$ cat config.mk
export PLATFORM = ihp-sg13g2
export DESIGN_NAME = video_capture
export DESIGN_NICKNAME = d
export VERILOG_FILES = /design/src/rtl/video_capture.sv
export SDC_FILE = /design/constraint.sdc
export NUM_CORES = 1
export LEC_CHECK = 0
export ABC_AREA = 1
export BUFFER_PORTS_ARGS = -buffer_cell sg13g2_buf_4
export CORE_ASPECT_RATIO = 2
export CORE_MARGIN = 22
export CORE_UTILIZATION = 58
export DETAILED_ROUTE_END_ITERATION = 8
export PLACE_DENSITY = 0.94
export RECOVER_POWER = 50
export SLEW_MARGIN = 20
export SYNTH_ARGS = -nofsm -noshare
export SYNTH_HDL_FRONTEND = slang
export SYNTH_SLANG_ARGS = --single-unit
$ cat constraint.sdc
create_clock -name I_clock -period 2.97 [get_ports I_clock]
set_input_delay 0.594 -clock I_clock [delete_from_list [all_inputs] [get_ports I_clock]]
set_output_delay 0.594 -clock I_clock [all_outputs]
set_load 0.05 [all_outputs]
$ cat src/rtl/video_capture.sv
// Captures 8-bit RGB332 pixels from a slow pixel-clock video stream into a byte-wide memory port
// once the input timing has been stable for P_lock_frames frames; writes appear one I_clock after the pixel tick.
module video_capture #(
  parameter logic [15:0] P_capture_base = 16'h0000,
  parameter logic [15:0] P_active_h     = 16'd256,
  parameter logic [15:0] P_active_v     = 16'd240,
  parameter logic [3:0]  P_lock_frames  = 4'd2
) (
  input  logic        I_clock,
  input  logic        I_reset,
  input  logic        I_vid_clock,
  input  logic        I_vid_blank,
  input  logic        I_vid_hsync,
  input  logic        I_vid_vsync,
  input  logic [7:0]  I_vid_red,
  input  logic [7:0]  I_vid_green,
  input  logic [7:0]  I_vid_blue,
  output logic        O_mem_clock,
  output logic [15:0] O_mem_addr,
  output logic [7:0]  O_mem_data,
  output logic        O_mem_write,
  output logic        O_locked,
  output logic        O_error,
  output logic [15:0] O_line_ticks,
  output logic [15:0] O_frame_lines
);

  typedef enum logic [1:0] {SEARCH, MEASURE, LOCKED} state_t;

  state_t      state, state_nxt;
  logic [3:0]  good_cnt, good_cnt_nxt;
  logic        vclk_q, hs_q, vs_q;
  logic [15:0] h_ticks, x, y, line_cnt, ref_len;
  logic        ref_vld, ref_pend, x_sat;
  logic        tick, hs_start, vs_start;
  logic [15:0] x_cur, y_line, y_cur, lc_line;
  logic        line_viol, frame_viol, viol, wr_en;
  logic        unused_bits;

  function automatic logic [15:0] sat_inc(input logic [15:0] v);
    return (v == 16'hFFFF) ? v : v + 16'd1;
  endfunction

  assign O_mem_clock = I_clock;
  assign O_locked    = (state == LOCKED);
  assign unused_bits = ^{I_vid_red[4:0], I_vid_green[5:0], I_vid_blue[4:0]};

  assign tick     = I_vid_clock & ~vclk_q;
  assign hs_start = tick & hs_q & ~I_vid_hsync;
  assign vs_start = tick & vs_q & ~I_vid_vsync;

  // Line processing happens first, so a coincident vsync sees the y/line count of the closing line.
  assign x_cur   = hs_start ? 16'd0 : x;
  assign y_line  = (hs_start && x != 16'd0) ? sat_inc(y) : y;
  assign y_cur   = vs_start ? 16'd0 : y_line;
  assign lc_line = hs_start ? sat_inc(line_cnt) : line_cnt;

  assign line_viol  = hs_start &&
                      ((x != 16'd0 && x != P_active_h) || x_sat ||
                       (ref_vld && h_ticks != ref_len));
  assign frame_viol = vs_start && (y_line != P_active_v);
  assign viol       = (state != SEARCH) && (line_viol || frame_viol);

  assign wr_en = tick && I_vid_blank && (x_cur < P_active_h) && (y_cur < P_active_v) &&
                 (state == LOCKED) && !viol;

  always_comb begin
    state_nxt    = state;
    good_cnt_nxt = good_cnt;
    if (viol) begin
      state_nxt    = SEARCH;
      good_cnt_nxt = 4'd0;
    end else if (vs_start) begin
      case (state)
        SEARCH:  state_nxt = MEASURE;
        MEASURE: begin
          good_cnt_nxt = (good_cnt == 4'hF) ? good_cnt : good_cnt + 4'd1;
          if (good_cnt_nxt >= P_lock_frames)
            state_nxt = LOCKED;
        end
        LOCKED:  state_nxt = LOCKED;
        default: state_nxt = SEARCH;
      endcase
    end
  end

  always_ff @(posedge I_clock or negedge I_reset) begin
    if (!I_reset) begin
      state    <= SEARCH;
      good_cnt <= 4'd0;
    end else begin
      state    <= state_nxt;
      good_cnt <= good_cnt_nxt;
    end
  end

  always_ff @(posedge I_clock or negedge I_reset) begin
    if (!I_reset) begin
      vclk_q        <= 1'b1;
      hs_q          <= 1'b1;
      vs_q          <= 1'b1;
      h_ticks       <= 16'd0;
      x             <= 16'd0;
      y             <= 16'd0;
      line_cnt      <= 16'd0;
      ref_len       <= 16'd0;
      ref_vld       <= 1'b0;
      ref_pend      <= 1'b0;
      x_sat         <= 1'b0;
      O_mem_write   <= 1'b0;
      O_mem_addr    <= 16'd0;
      O_mem_data    <= 8'd0;
      O_error       <= 1'b0;
      O_line_ticks  <= 16'd0;
      O_frame_lines <= 16'd0;
    end else begin
      vclk_q      <= I_vid_clock;
      O_mem_write <= wr_en;
      O_error     <= viol;
      if (wr_en) begin
        O_mem_addr <= P_capture_base + {y_cur[7:0], x_cur[7:0]};
        O_mem_data <= {I_vid_red[7:5], I_vid_green[7:6], I_vid_blue[7:5]};
      end
      if (tick) begin
        hs_q    <= I_vid_hsync;
        vs_q    <= I_vid_vsync;
        h_ticks <= hs_start ? 16'd1 : sat_inc(h_ticks);
        if (hs_start)
          O_line_ticks <= h_ticks;
        x     <= I_vid_blank ? sat_inc(x_cur) : x_cur;
        x_sat <= (hs_start ? 1'b0 : x_sat) | (I_vid_blank && x_cur == 16'hFFFF);
        y     <= y_cur;
        if (vs_start) begin
          O_frame_lines <= lc_line;
          line_cnt      <= 16'd0;
        end else begin
          line_cnt <= lc_line;
        end
        // Reference length comes from the first full line after entering MEASURE.
        if (viol) begin
          ref_vld  <= 1'b0;
          ref_pend <= 1'b0;
        end else begin
          if (hs_start && ref_pend) begin
            ref_len  <= h_ticks;
            ref_vld  <= 1'b1;
            ref_pend <= 1'b0;
          end
          if (vs_start && state == SEARCH)
            ref_pend <= 1'b1;
        end
      end
    end
  end

endmodule
Word level (Yosys, flattened, before mapping)
Index checks and enable logic that the tools add are counted.

word-level totals
  register bits = 150
  logic and storage cells = 107

operators by class
  $lt $le $gt $ge = 3
  reduce and logical (&&, ||, !) cells = 33
  eq/ne operators = 12
  $add $sub $neg = 5
  mux-type cells = 25
  bitwise operators = 10

operators with widths
  cell                                                     count
  two-way mux 16 bit                                       11
  adder 16 x 1 -> 16 bit (second input constant)           4
  equality test 16 bit (second input constant)             4
  < comparator 16 x 8 -> 1 bit (second input constant)     1
  < comparator 16 x 9 -> 1 bit (second input constant)     1
  two-way mux 4 bit                                        4
  inequality test 16 bit                                   1
  inequality test 16 x 8 -> 1 bit (second input constant)  1
  inequality test 16 x 9 -> 1 bit (second input constant)  1
  nonzero test 16 bit                                      1
  logical AND 1 bit                                        14
  AND reduction 2 bit                                      7
  nonzero test 2 bit                                       4
  two-way mux 1 bit                                        6
  two-way mux 2 bit                                        3
  case mux 2 bit (3 select lines)                          1
  bitwise AND 1 bit                                        5
  adder 4 x 1 -> 4 bit (second input constant)             1
  equality test 4 bit (second input constant)              1
  >= comparator 4 x 2 -> 1 bit (second input constant)     1
  inverter 1 bit                                           4
  logical OR 1 bit                                         3
  inequality test 3 bit (second input constant)            1
  AND reduction 3 bit                                      1
  7 further kinds                                          7

Logic depth before layout (Yosys ltp)
Gate-level depths: netlist of run 1.

  word-level depth = 12
  depth in mapped cells = 23
  depth with buffers taken out = 19

==> PnR_summary.wiki, run 1 <==
{| class="wikitable"
! Metric !! Value
|-
| Result of the run || complete, but fails checks
|-
| Violations in the final reports || max-fanout violations
|-
| Post-layout nets || 1,061
|-
| Number of buffers created by CTS || 49
|-
| Critical register-to-register path endpoint || ref_len[2]
|-
| Area share of the largest cell type after synthesis || 0.5454
|-
| Sequential fraction of the synthesis area || 0.5454
|-
| FMAX || 0.3833 GHz
|-
| Synthesized flop and latch total || 150
|-
| # port buffers || 73
|-
| Post-synthesis instance area || 13,470 um2
|-
| Synthesis-to-layout area growth || 19.04%
|-
| Internal power of the cells || 5.062 mW
|-
| Metal2 Routed Length || 15,620 um
|-
| Clock-pin slew on the worst setup and hold paths || 30 ps
|-
| Most common cell after layout, fill and taps aside || sg13g2_dfrbpq_1
|-
| Number of antenna violations at the first check in global routing || 0
|-
| Global-route congestion overflow total || 0
|-
| Pleak || 541.3 nW
|-
| Maximum buffer depth of the clock tree || 3
|-
| Detailed-route wire length per cell || 26.73 um
|-
| Sw power || 1.470 mW
|-
| Detailed-route via count || 6,642
|-
| Max-slew violation count || 0
|-
| Critical path type || in2reg
|-
| Fraction of power consumed by combinational cells || 0.133
|-
| Commonest cells after routing, fill and taps aside || sg13g2_dfrbpq_1 (150), sg13g2_nor2_1 (140), sg13g2_nand2_1 (136), sg13g2_inv_1 (102), sg13g2_buf_1 (98)
|-
| Avg Inst Size Synth || 15.47 um2
|-
| Count of cells along the worst register-to-register path || 20
|-
| CTS HTree Levels || 5
|-
| Final TNS setup || 0 ps
|-
| Worst-case hold slack || 284.7 ps
|-
| Overall fraction of global-route tracks in use || 0.09606
|-
| Clk network pwr share || 0.361
|-
| Top cells by area, synth || sg13g2_dfrbpq_1 (55%), sg13g2_nor2_1 (7.5%), sg13g2_nand2_1 (7.2%)
|-
| Proportion of layout cells with a drive suffix above 1 || 0.1358
|-
| DR pass1 iterations || 5
|-
| Tap cell instance count || 0
|-
| Worst ir drop on vdd || 6141 uV
|-
| Worst slew slack as a fraction of its limit || 0.8558
|-
| Primary FF master, synth || sg13g2_dfrbpq_1
|-
| Slew @ Worst Pin || 361.5 ps
|-
| Number of cells on the worst hold path || 2
|-
| Fin. Hold Viols || 0
|-
| Avg Vias per Cell || 6.399
|-
| Final critical-path share of the clock period || 0.8783
|-
| Metal4 wirelength from detailed routing || 2592 um
|-
| Clock tree root buffer cell || sg13g2_buf_8
|-
| Vias in the first global route || 6,332
|-
| Wire length after detailed routing || 27,750 um
|-
| Path class of the lowest-slack min-delay path || reg2reg
|-
| Metal3 Wirelength || 9512 um
|-
| Number of top-level pins || 90
|-
| Final non-filler cell total || 1,038
|-
| Maximum number of pins on one net before global-route repair || 17
|-
| DP HPWL || 20,420 um
|-
| R2R Setup Slk || 490 ps
|-
| Warning count from the yosys run || 1
|-
| ANT cells || 0
|-
| Number of max-fanout violations in the final report || 1
|-
| Synthesized net count || 901
|-
| Antenna-violating nets left || 0
|-
| Synthesized instance count || 871
|-
| Setup Slack @ Placement || 136.4 ps
|-
| DIE AREA || 39,390 um2
|-
| Effective utilization at floorplan || 0.5920
|-
| Arrival time at the worst endpoint || 2850 ps
|-
| Count of cells resized by post-cts repair || 0
|-
| Clk Latency, worst-skew pair || 370 ps
|-
| Core area || 22,760 um2
|-
| CTS tree || built
|-
| Count of different cell masters after synthesis || 31
|-
| Skew final || 13.91 ps
|-
| Min-delay src || O_mem_addr[11]
|-
| Fill cell total of the finished layout || 992
|-
| Initial detailed-routing violation count || 540
|-
| Cts hold-fix bufs || 0
|-
| Routability congestion estimate || 0.5189
|-
| Global-route wire length before repair || 43,190 um
|-
| Drc violations || 0
|-
| Period minus WS final || 2609 ps
|-
| Worst path required time || 3210 ps
|-
| Die boundary width || 151.8 um
|-
| Type of origin of the critical path || primary input
|-
| Sequential share of power || 0.506
|-
| Seq. cell area || 7348 um2
|-
| Cell type with the largest total area after synthesis || sg13g2_dfrbpq_1
|-
| Setup repair after global routing missed its margin || no
|-
| Hold Path Sink || O_mem_addr[11]
|-
| Max Fanout on Critical Path || 8
|-
| Reg-to-reg startpoint || vclk_q
|-
| Switching fraction of total power || 0.2250
|-
| Maxcap violations || 0
|-
| Placed cell count || 980
|-
| Endpoint kind of the worst setup timing path || register
|-
| Multi-input gate area in the final layout || 5204 um2
|-
| Post-CTS Setup Inserts || 0
|-
| Total number of placement rows || 56
|-
| Total power per unit cell area || 407.3 nW/um2
|-
| Minimum setup slack in the final design || 361.4 ps
|-
| Setup Viol. Count Final || 0
|-
| Die span in y || 259.6 um
|}
logic make-up (layout without fill, tap and decap cells):
| kind of cell | after synthesis | count (layout) | synth area share |
|---|---|---|---|
| multiplexers | 4 | 4 | 0.005387 |
| AO/OA/AOI/OAI | 106 | 106 | 0.07310 |
| flip-flops | 150 | 150 | 0.5454 |
| XOR/XNOR | 32 | 32 | 0.03447 |
| AND/OR/NAND/NOR | 446 | 446 | 0.2738 |
| buffers and inverters | 133 | 300 | 0.06787 |
per-stage QoR:
stage                     total power [mW]  instance area (um2)    util
after CTS                            6.594                16240  0.7133
after global routing                 6.730                16040  0.7047
after detailed placement             4.270                14680  0.6450
final                                6.533                16040  0.7047
after floorplan                      3.902                13470       -
after global placement               4.224                14680  0.6450
registers in the layout (all words and copies together), names as in the netlist:
register,count
O_frame_lines,16
O_line_ticks,16
O_mem_addr,16
h_ticks,16
line_cnt,16
ref_len,16
x,16
y,16
O_mem_data,8
good_cnt,4
state,2
O_error,1
O_mem_write,1
hs_q,1
ref_pend,1
ref_vld,1
vclk_q,1
vs_q,1
x_sat,1
worst max-delay path by stage:
stage                           start             end  slack, ps  cells after the start
final                     I_vid_clock      ref_len[2]        360                     21
after global routing      I_vid_clock      ref_len[8]        160                     21
after CTS                     I_clock     O_mem_clock        420                      4
after detailed placement  I_vid_clock   O_mem_addr[8]        140                     20
after global placement    I_vid_clock   O_mem_addr[4]        200                     20
after floorplan           I_vid_clock  O_mem_addr[15]        710                     22
cells in the mapped netlist, types with 9 or more instances:
cell             instances
sg13g2_dfrbpq_1        150
sg13g2_nor2_1          140
sg13g2_nand2_1         134
sg13g2_inv_1            94
sg13g2_nand3_1          67
sg13g2_a21oi_1          59
sg13g2_o21ai_1          37
sg13g2_nand2_2          30
sg13g2_nor3_1           25
sg13g2_buf_1            23
sg13g2_xnor2_1          23
sg13g2_nand4_1          10
sg13g2_xor2_1            9
worst max-delay path, stage by stage:
cell            delay [ps]
sg13g2_buf_4            70
sg13g2_nand2_1         120
sg13g2_inv_4            70
sg13g2_nand2_1         100
sg13g2_nor2_2          200
sg13g2_nand2_2         190
sg13g2_nor2_2          170
sg13g2_nand3_1         130
sg13g2_nand2_1          80
sg13g2_nand2_1          60
sg13g2_nor2_1          100
sg13g2_nor2b_2         140
sg13g2_nand2_1          60
sg13g2_nand2_1          50
sg13g2_nand2_2          70
sg13g2_nand2_2         110
sg13g2_buf_2           160
sg13g2_nand2_2         130
sg13g2_buf_1           160
sg13g2_nand2_1          60
sg13g2_nand2_1          50
power by group through the flow:
stage	registers, mW	clock network [mW]	logic (mW)
after global routing	3.33	2.46	0.942
after global placement	3.31	0.0371	0.878
after floorplan	3.50	0.0284	0.372
final	3.31	2.36	0.867
after CTS	3.31	2.36	0.922
after detailed placement	3.32	0.0371	0.908
final cells by class:
cell class,instances,share of cell area
timing repair buffer,144,0.08609
multi-input combinational,588,0.3244
sequential,150,0.4581
clock buffer,51,0.09514
inverter,97,0.03348
clock inverter,8,0.002715
routing by layer:
layer	track usage	share of wire
Metal2	0.2821	0.56
Metal3	0.1105	0.34
Metal4	0.01524	0.093
Metal5	0	0.0010
Power figures use the tool's default switching activity.
==> run 2, diff against run 1 <==
- CORE_UTILIZATION: 58 -> 63
- PLACE_DENSITY: 0.94 -> 0.95
- clock period: 2.97 -> 3.3 ns (I/O delays scaled with it)
==> PnR_summary.wiki, run 2 (synthesis gave the netlist of run 1 again) <==
{| class="wikitable"
! Metric !! Value
|-
| Period minus WS final || 2772 ps
|-
| Number of top-level pins || 90 (unchanged)
|-
| Overall fraction of global-route tracks in use || 0.1018 (was 0.09606)
|-
| Clk network pwr share || 0.361 (about the same)
|-
| Maxcap violations || 0 (unchanged)
|-
| Final core occ || 0.7602 (was 0.7047)
|-
| Buf/Inv on CP || 4 (unchanged)
|-
| Commonest cells after routing, fill and taps aside || sg13g2_dfrbpq_1 (150), sg13g2_nor2_1 (140), sg13g2_nand2_1 (135), sg13g2_inv_1 (102), sg13g2_buf_1 (98) (was sg13g2_dfrbpq_1 (150), sg13g2_nor2_1 (140), sg13g2_nand2_1 (136), sg13g2_inv_1 (102), sg13g2_buf_1 (98))
|-
| Fin. Hold Viols || 0 (unchanged)
|-
| Placed cell count || 978 (was 980)
|-
| Maximum number of pins on one net before global-route repair || 17 (unchanged)
|-
| Synthesis-to-layout area growth || 18.85% (was 19.04%)
|-
| Clock-pin slew on the worst setup and hold paths || 20 ps (was 30 ps)
|-
| Clock tree root buffer cell || sg13g2_buf_8 (unchanged)
|-
| Avg Vias per Cell || 6.373 (was 6.399)
|-
| Vias in the first global route || 6,097 (was 6,332)
|-
| Cell Area, Placed || 14,670 um2 (was 14,680 um2)
|-
| Core area || 21,070 um2 (was 22,760 um2)
|-
| Global-route congestion overflow total || 0 (unchanged)
|-
| Max-slew violation count || 0 (unchanged)
|-
| Final critical-path share of the clock period || 0.8399
|-
| Setup repair after global routing missed its margin || no (unchanged)
|-
| Antenna-violating nets left || 0 (unchanged)
|-
| Family with the most delay on the worst path || buffers and inverters (was simple AND/OR/NAND/NOR gates)
|-
| Largest stage delay on the critical path || 140 ps (was 200 ps)
|-
| Effective utilization at floorplan || 0.6396 (was 0.5920)
|-
| Number of buffers created by CTS || 49 (unchanged)
|-
| Sw power || 1.328 mW (was 1.470 mW)
|-
| Detailed-route via count || 6,602 (was 6,642)
|-
| Initial detailed-routing violation count || 603 (was 540)
|-
| Skew final || 22.58 ps (was 13.91 ps)
|-
| Internal power of the cells || 4.556 mW (was 5.062 mW)
|-
| Pleak || 440.9 nW (was 541.3 nW)
|-
| Die span in y || 250.8 um (was 259.6 um)
|-
| Total power per unit cell area || 367.4 nW/um2 (was 407.3 nW/um2)
|-
| Number of antenna violations at the first check in global routing || 0 (unchanged)
|-
| Tap cell instance count || 0 (unchanged)
|-
| CTS tree || built (unchanged)
|-
| Result of the run || complete, but fails checks (unchanged)
|-
| Fraction of power consumed by combinational cells || 0.134 (was 0.133)
|-
| Count of cells along the worst register-to-register path || 21 (was 20)
|-
| Critical register-to-register path endpoint || line_cnt[14] (was ref_len[2])
|-
| Wire length after detailed routing || 26,920 um (was 27,750 um)
|-
| FMAX || 0.3639 GHz
|-
| DIE AREA || 36,970 um2 (was 39,390 um2)
|-
| Fin area || 16,010 um2 (was 16,040 um2)
|-
| Slew @ Worst Pin || 402.4 ps (was 361.5 ps)
|-
| Detailed-route wire length per cell || 25.99 um (was 26.73 um)
|-
| Post-CTS Setup Inserts || 0 (unchanged)
|-
| Hold Path Sink || O_mem_addr[6] (was O_mem_addr[11])
|-
| Switching fraction of total power || 0.2256 (was 0.2250)
|-
| Setup Viol. Count Final || 0 (unchanged)
|-
| Fill cell total of the finished layout || 848 (was 992)
|-
| Routability congestion estimate || 0.5089 (was 0.5189)
|-
| CTS HTree Levels || 5 (unchanged)
|-
| Worst path required time || 2640 ps (was 3210 ps)
|-
| Critical-path top delay cell || sg13g2_buf_8 (was sg13g2_nor2_2)
|-
| Worst slew slack as a fraction of its limit || 0.8395 (was 0.8558)
|-
| Most numerous cell on the critical path || sg13g2_buf_8 (was sg13g2_nand2_1)
|-
| R2R Setup Slk || 750 ps (was 490 ps)
|-
| Most common cell after layout, fill and taps aside || sg13g2_dfrbpq_1 (unchanged)
|-
| Drc violations || 0 (unchanged)
|-
| Violations in the final reports || max-fanout violations (unchanged)
|-
| Global-route wire length before repair || 42,230 um (was 43,190 um)
|-
| Total number of placement rows || 54 (was 56)
|-
| Path class of the lowest-slack min-delay path || reg2reg (unchanged)
|-
| Maximum buffer depth of the clock tree || 3 (unchanged)
|-
| Cts hold-fix bufs || 0 (unchanged)
|-
| Worst-path cell chain || buf_8 > buf_16 > buf_8 > buf_4 (was buf_4 > nand2_1 > inv_4 > nand2_1 > nor2_2 > nand2_2 > nor2_2 > nand3_1 > nand2_1 > nand2_1 > nor2_1 > nor2b_2 > nand2_1 > nand2_1 > nand2_2 > nand2_2 > buf_2 > nand2_2 > buf_1 > nand2_1 > nand2_1)
|-
| Endpoint kind of the worst setup timing path || output pin (was register)
|-
| Number of cells on the worst hold path || 2 (unchanged)
|-
| Proportion of layout cells with a drive suffix above 1 || 0.1351 (was 0.1358)
|-
| Worst-case hold slack || 283.9 ps (was 284.7 ps)
|-
| # port buffers || 73 (unchanged)
|-
| Die boundary width || 147.4 um (was 151.8 um)
|-
| Reg-to-reg startpoint || vclk_q (unchanged)
|-
| DR pass1 iterations || 5 (unchanged)
|-
| Worst ir drop on vdd || 4700 uV (was 6141 uV)
|-
| Critical path type || clk2out (was in2reg)
|-
| Min-delay src || O_mem_addr[6] (was O_mem_addr[11])
|-
| Type of origin of the critical path || clock port (was primary input)
|-
| Clk Latency, worst-skew pair || 380 ps (was 370 ps)
|-
| Sequential share of power || 0.506 (about the same)
|-
| Count of cells resized by post-cts repair || 0 (unchanged)
|-
| Final non-filler cell total || 1,036 (was 1,038)
|-
| ANT cells || 0 (unchanged)
|-
| Arrival time at the worst endpoint || 2110 ps (was 2850 ps)
|-
| DP HPWL || 19,690 um (was 20,420 um)
|-
| Max Fanout on Critical Path || 16 (was 8)
|-
| Number of max-fanout violations in the final report || 1 (unchanged)
|-
| Final TNS setup || 0 ps (unchanged)
|-
| Post-layout nets || 1,059 (was 1,061)
|}
-- run 2: worst max path at each step --
stage | startpoint | end | cells after the start
6_report | I_clock | O_mem_clock | 4
5_1_grt | I_vid_clock | line_cnt[14] | 22
4_1_cts | I_clock | O_mem_clock | 4
3_5_place_dp | I_vid_clock | O_mem_addr[1] | 22
3_3_place_gp | I_vid_clock | O_mem_addr[3] | 22
2_1_floorplan | I_clock | O_mem_clock | 1
-- run 2: routing by layer --
metal | vias to the layer above | wire length, um | track usage
Metal1 | 3241 | - | -
Metal2 | 2971 | 15330 | 0.3095
Metal3 | 385 | 8989 | 0.1146
Metal4 | 5 | 2568 | 0.01010
Metal5 | - | 29 | 0
-- run 2: area by class of cell --
cell class	instances	area [um2]	share of cell area
Multi-Input combinational cell	588	5207	0.3252
Clock buffer	51	1526	0.09529
Timing Repair Buffer	142	1352	0.08441
Sequential cell	150	7348	0.4589
Inverter	97	537.1	0.03354
Clock inverter	8	43.55	0.002719
-- run 2: power by group through the flow --
stage               Combinational (mW)  Clock, mW  Sequential (mW)
finish                           0.786       2.12             2.97
global route                     0.854       2.23             2.99
CTS                              0.834       2.14             2.98
detailed placement               0.821     0.0334             2.99
global placement                 0.791     0.0334             2.98
floorplan                        0.335     0.0255             3.15
-- run 2: per-stage QoR --
step / power [mW] / setup slack [ps]
global placement: 3.804 / 449.2
finish: 5.884 / 528.4
floorplan: 3.512 / 830.9
CTS: 5.947 / 507.6
global route: 6.073 / 328.5
detailed placement: 3.844 / 378.7
-- run 2: worst register-to-register path: stages (launching register included) --
cell             delay, ps
sg13g2_dfrbpq_1        170
sg13g2_nand2_1         230
sg13g2_inv_4            60
sg13g2_nand2_2          60
sg13g2_nor2_2          120
sg13g2_buf_1           190
sg13g2_inv_2            50
sg13g2_buf_1           180
sg13g2_nor2_1          130
sg13g2_inv_1            90
sg13g2_nor2_2          100
sg13g2_nand2_2          90
sg13g2_nor3_2          170
sg13g2_nand2_1         130
sg13g2_nor2_1          160
sg13g2_nand2_2         110
sg13g2_inv_1            60
sg13g2_a21o_1          110
sg13g2_o21ai_1          50
sg13g2_nand2_1          40
sg13g2_inv_1            60
sg13g2_nor2_1           70
==> run 3, diff against run 2 <==
- CORE_UTILIZATION: 63 -> 58
- PLACE_DENSITY: 0.95 -> 0.94
- clock period: 3.3 -> 2.74 ns (I/O delays scaled with it)
==> PnR_summary.wiki, run 3 (synthesis gave the netlist of run 1 again) <==
{| class="wikitable"
! Metric !! Value
|-
| Slew @ Worst Pin || 351.2 ps (was 402.4 ps)
|-
| Violations in the final reports || max-fanout violations (unchanged)
|-
| Setup repair after global routing missed its margin || no (unchanged)
|-
| Number of max-fanout violations in the final report || 1 (unchanged)
|-
| Max-slew violation count || 0 (unchanged)
|-
| Drc violations || 0 (unchanged)
|-
| CTS HTree Levels || 5 (unchanged)
|-
| Number of buffers created by CTS || 49 (unchanged)
|-
| Clk Latency, worst-skew pair || 370 ps (was 380 ps)
|-
| Core area || 22,760 um2 (was 21,070 um2)
|-
| Worst ir drop on vdd || 6969 uV (was 4700 uV)
|-
| Vias in the first global route || 6,113 (was 6,097)
|-
| Total number of placement rows || 56 (was 54)
|-
| Setup Viol. Count Final || 0 (unchanged)
|-
| Antenna-violating nets left || 0 (unchanged)
|-
| Proportion of layout cells with a drive suffix above 1 || 0.1445 (was 0.1351)
|-
| Number of antenna violations at the first check in global routing || 0 (unchanged)
|-
| Maxcap violations || 0 (unchanged)
|-
| DP HPWL || 20,420 um (was 19,690 um)
|-
| FMAX || 0.4153 GHz
|-
| DR pass1 iterations || 4 (was 5)
|-
| Global-route wire length before repair || 41,540 um (was 42,230 um)
|-
| Overall fraction of global-route tracks in use || 0.09253 (was 0.1018)
|-
| # port buffers || 73 (unchanged)
|-
| Skew final || 11.25 ps (was 22.58 ps)
|-
| Maximum buffer depth of the clock tree || 3 (unchanged)
|-
| Most common cell after layout, fill and taps aside || sg13g2_dfrbpq_1 (unchanged)
|-
| Avg Vias per Cell || 6.233 (was 6.373)
|-
| Overall power || 7.072 mW (was 5.884 mW)
|-
| Worst slew slack as a fraction of its limit || 0.8599 (was 0.8395)
|-
| Wire length after detailed routing || 26,500 um (was 26,920 um)
|-
| Final critical-path share of the clock period || 0.8788
|-
| Arrival time at the worst endpoint || 2650 ps (was 2110 ps)
|-
| Post-CTS Setup Inserts || 0 (unchanged)
|-
| Pleak || 532.7 nW (was 440.9 nW)
|-
| Path class of the lowest-slack min-delay path || reg2reg (unchanged)
|-
| Cell Area, Placed || 14,800 um2 (was 14,670 um2)
|-
| Clock tree root buffer cell || sg13g2_buf_8 (unchanged)
|-
| Worst path required time || 2980 ps (was 2640 ps)
|-
| Number of top-level pins || 90 (unchanged)
|-
| Post-layout nets || 1,068 (was 1,059)
|-
| Maximum number of pins on one net before global-route repair || 17 (unchanged)
|-
| Period minus WS final || 2408 ps
|-
| Count of cells resized by post-cts repair || 0 (unchanged)
|-
| Initial detailed-routing violation count || 422 (was 603)
|-
| Synthesis-to-layout area growth || 19.92% (was 18.85%)
|-
| Type of origin of the critical path || primary input (was clock port)
|-
| DIE AREA || 39,390 um2 (was 36,970 um2)
|-
| Fin area || 16,160 um2 (was 16,010 um2)
|-
| Detailed-route wire length per cell || 25.36 um (was 25.99 um)
|-
| Endpoint kind of the worst setup timing path || register (was output pin)
|-
| Routability congestion estimate || 0.5106 (was 0.5089)
|-
| Critical path type || in2reg (was clk2out)
|-
| Detailed-route via count || 6,514 (was 6,602)
|-
| Global-route congestion overflow total || 0 (unchanged)
|-
| Effective utilization at floorplan || 0.5920 (was 0.6396)
|-
| Final TNS setup || 0 ps (unchanged)
|-
| CTS tree || built (unchanged)
|-
| Cts hold-fix bufs || 0 (unchanged)
|-
| Die span in y || 259.6 um (was 250.8 um)
|-
| Max Fanout on Critical Path || 8 (was 16)
|-
| Result of the run || complete, but fails checks (unchanged)
|-
| Total power per unit cell area || 437.7 nW/um2 (was 367.4 nW/um2)
|-
| Commonest cells after routing, fill and taps aside || sg13g2_dfrbpq_1 (150), sg13g2_nor2_1 (140), sg13g2_nand2_1 (136), sg13g2_inv_1 (102), sg13g2_buf_1 (95) (was sg13g2_dfrbpq_1 (150), sg13g2_nor2_1 (140), sg13g2_nand2_1 (135), sg13g2_inv_1 (102), sg13g2_buf_1 (98))
|-
| Fin. Hold Viols || 0 (unchanged)
|-
| ANT cells || 0 (unchanged)
|-
| Clock-pin slew on the worst setup and hold paths || 20 ps (about the same)
|-
| Tap cell instance count || 0 (unchanged)
|-
| Die boundary width || 151.8 um (was 147.4 um)
|}
-- run 3: changes by cell type in the layout (fill, tap and decap cells not counted), sizes merged --
cell,change
buf,+9
-- run 3: report_power, final --
| group | total [mW] | internal, mW | switching, mW |
|---|---|---|---|
| registers | 3.59 | 3.42 | 0.168 |
| logic | 0.956 | 0.338 | 0.618 |
| clock network | 2.53 | 1.75 | 0.775 |
-- run 3: worst paths after layout --
path | from | endpoint | slack, ps | depth (start not counted)
worst max-delay path | I_vid_clock | ref_len[0] | 330 | 23
worst min-delay path | O_mem_addr[10] | O_mem_addr[10] | 280 | 2
worst max register to register | x[7] | ref_len[0] | 400 | 21
worst min register to register | O_mem_addr[10] | O_mem_addr[10] | 280 | 2
max in group asynchronous | I_reset | O_line_ticks[12] | 1410 | 4
min in group asynchronous | I_reset | good_cnt[1] | 530 | 1
-- run 3: area by class of cell --
cell class | instances | area, um2
Clock buffer | 51 | 1526
Fill cell | 994 | 6603
Sequential cell | 150 | 7348
Inverter | 97 | 537.1
Timing Repair Buffer | 151 | 1499
Multi-Input combinational cell | 588 | 5204
Clock inverter | 8 | 43.55
-- run 3: metrics by stage --
step / cells / setup WS [ps] / util / hold WS (ps)
after CTS: 1045 / 358.8 / 0.7185 / 286.5
after detailed placement: 987 / 102.4 / 0.6502 / 282.0
after global placement: 987 / 153.8 / 0.6502 / 277.8
final: 1045 / 332.0 / 0.7099 / 282.7
after global routing: 1045 / 103.9 / 0.7099 / 286.7
after floorplan: 871 / 530.4 / - / 267.5
-- run 3: per-layer routing --
layer	share of wire	vias to the layer above	wire, um	global-route usage
Metal1	-	3263	-	-
Metal2	0.56	2881	14910	0.2747
Metal3	0.34	366	8969	0.1049
Metal4	0.098	4	2607	0.01385
Metal5	0.00042	-	11	0
-- run 3: critical path: stages --
cell and delay, ps:
sg13g2_buf_1 60, sg13g2_nand2_1 120, sg13g2_inv_4 60, sg13g2_nand2_1 90
sg13g2_nor2_2 160, sg13g2_nand2_2 150, sg13g2_buf_1 120, sg13g2_nor2b_1 80
sg13g2_nand3_1 90, sg13g2_nand2_1 60, sg13g2_nand2_1 50, sg13g2_nor2_1 70
sg13g2_nand3_1 90, sg13g2_nor2b_2 100, sg13g2_nand2_1 70, sg13g2_nand2_1 50
sg13g2_nand2_2 70, sg13g2_nand2_2 110, sg13g2_buf_8 120, sg13g2_nand2_2 70
sg13g2_buf_1 160, sg13g2_nand2_1 80, sg13g2_nand2_1 50
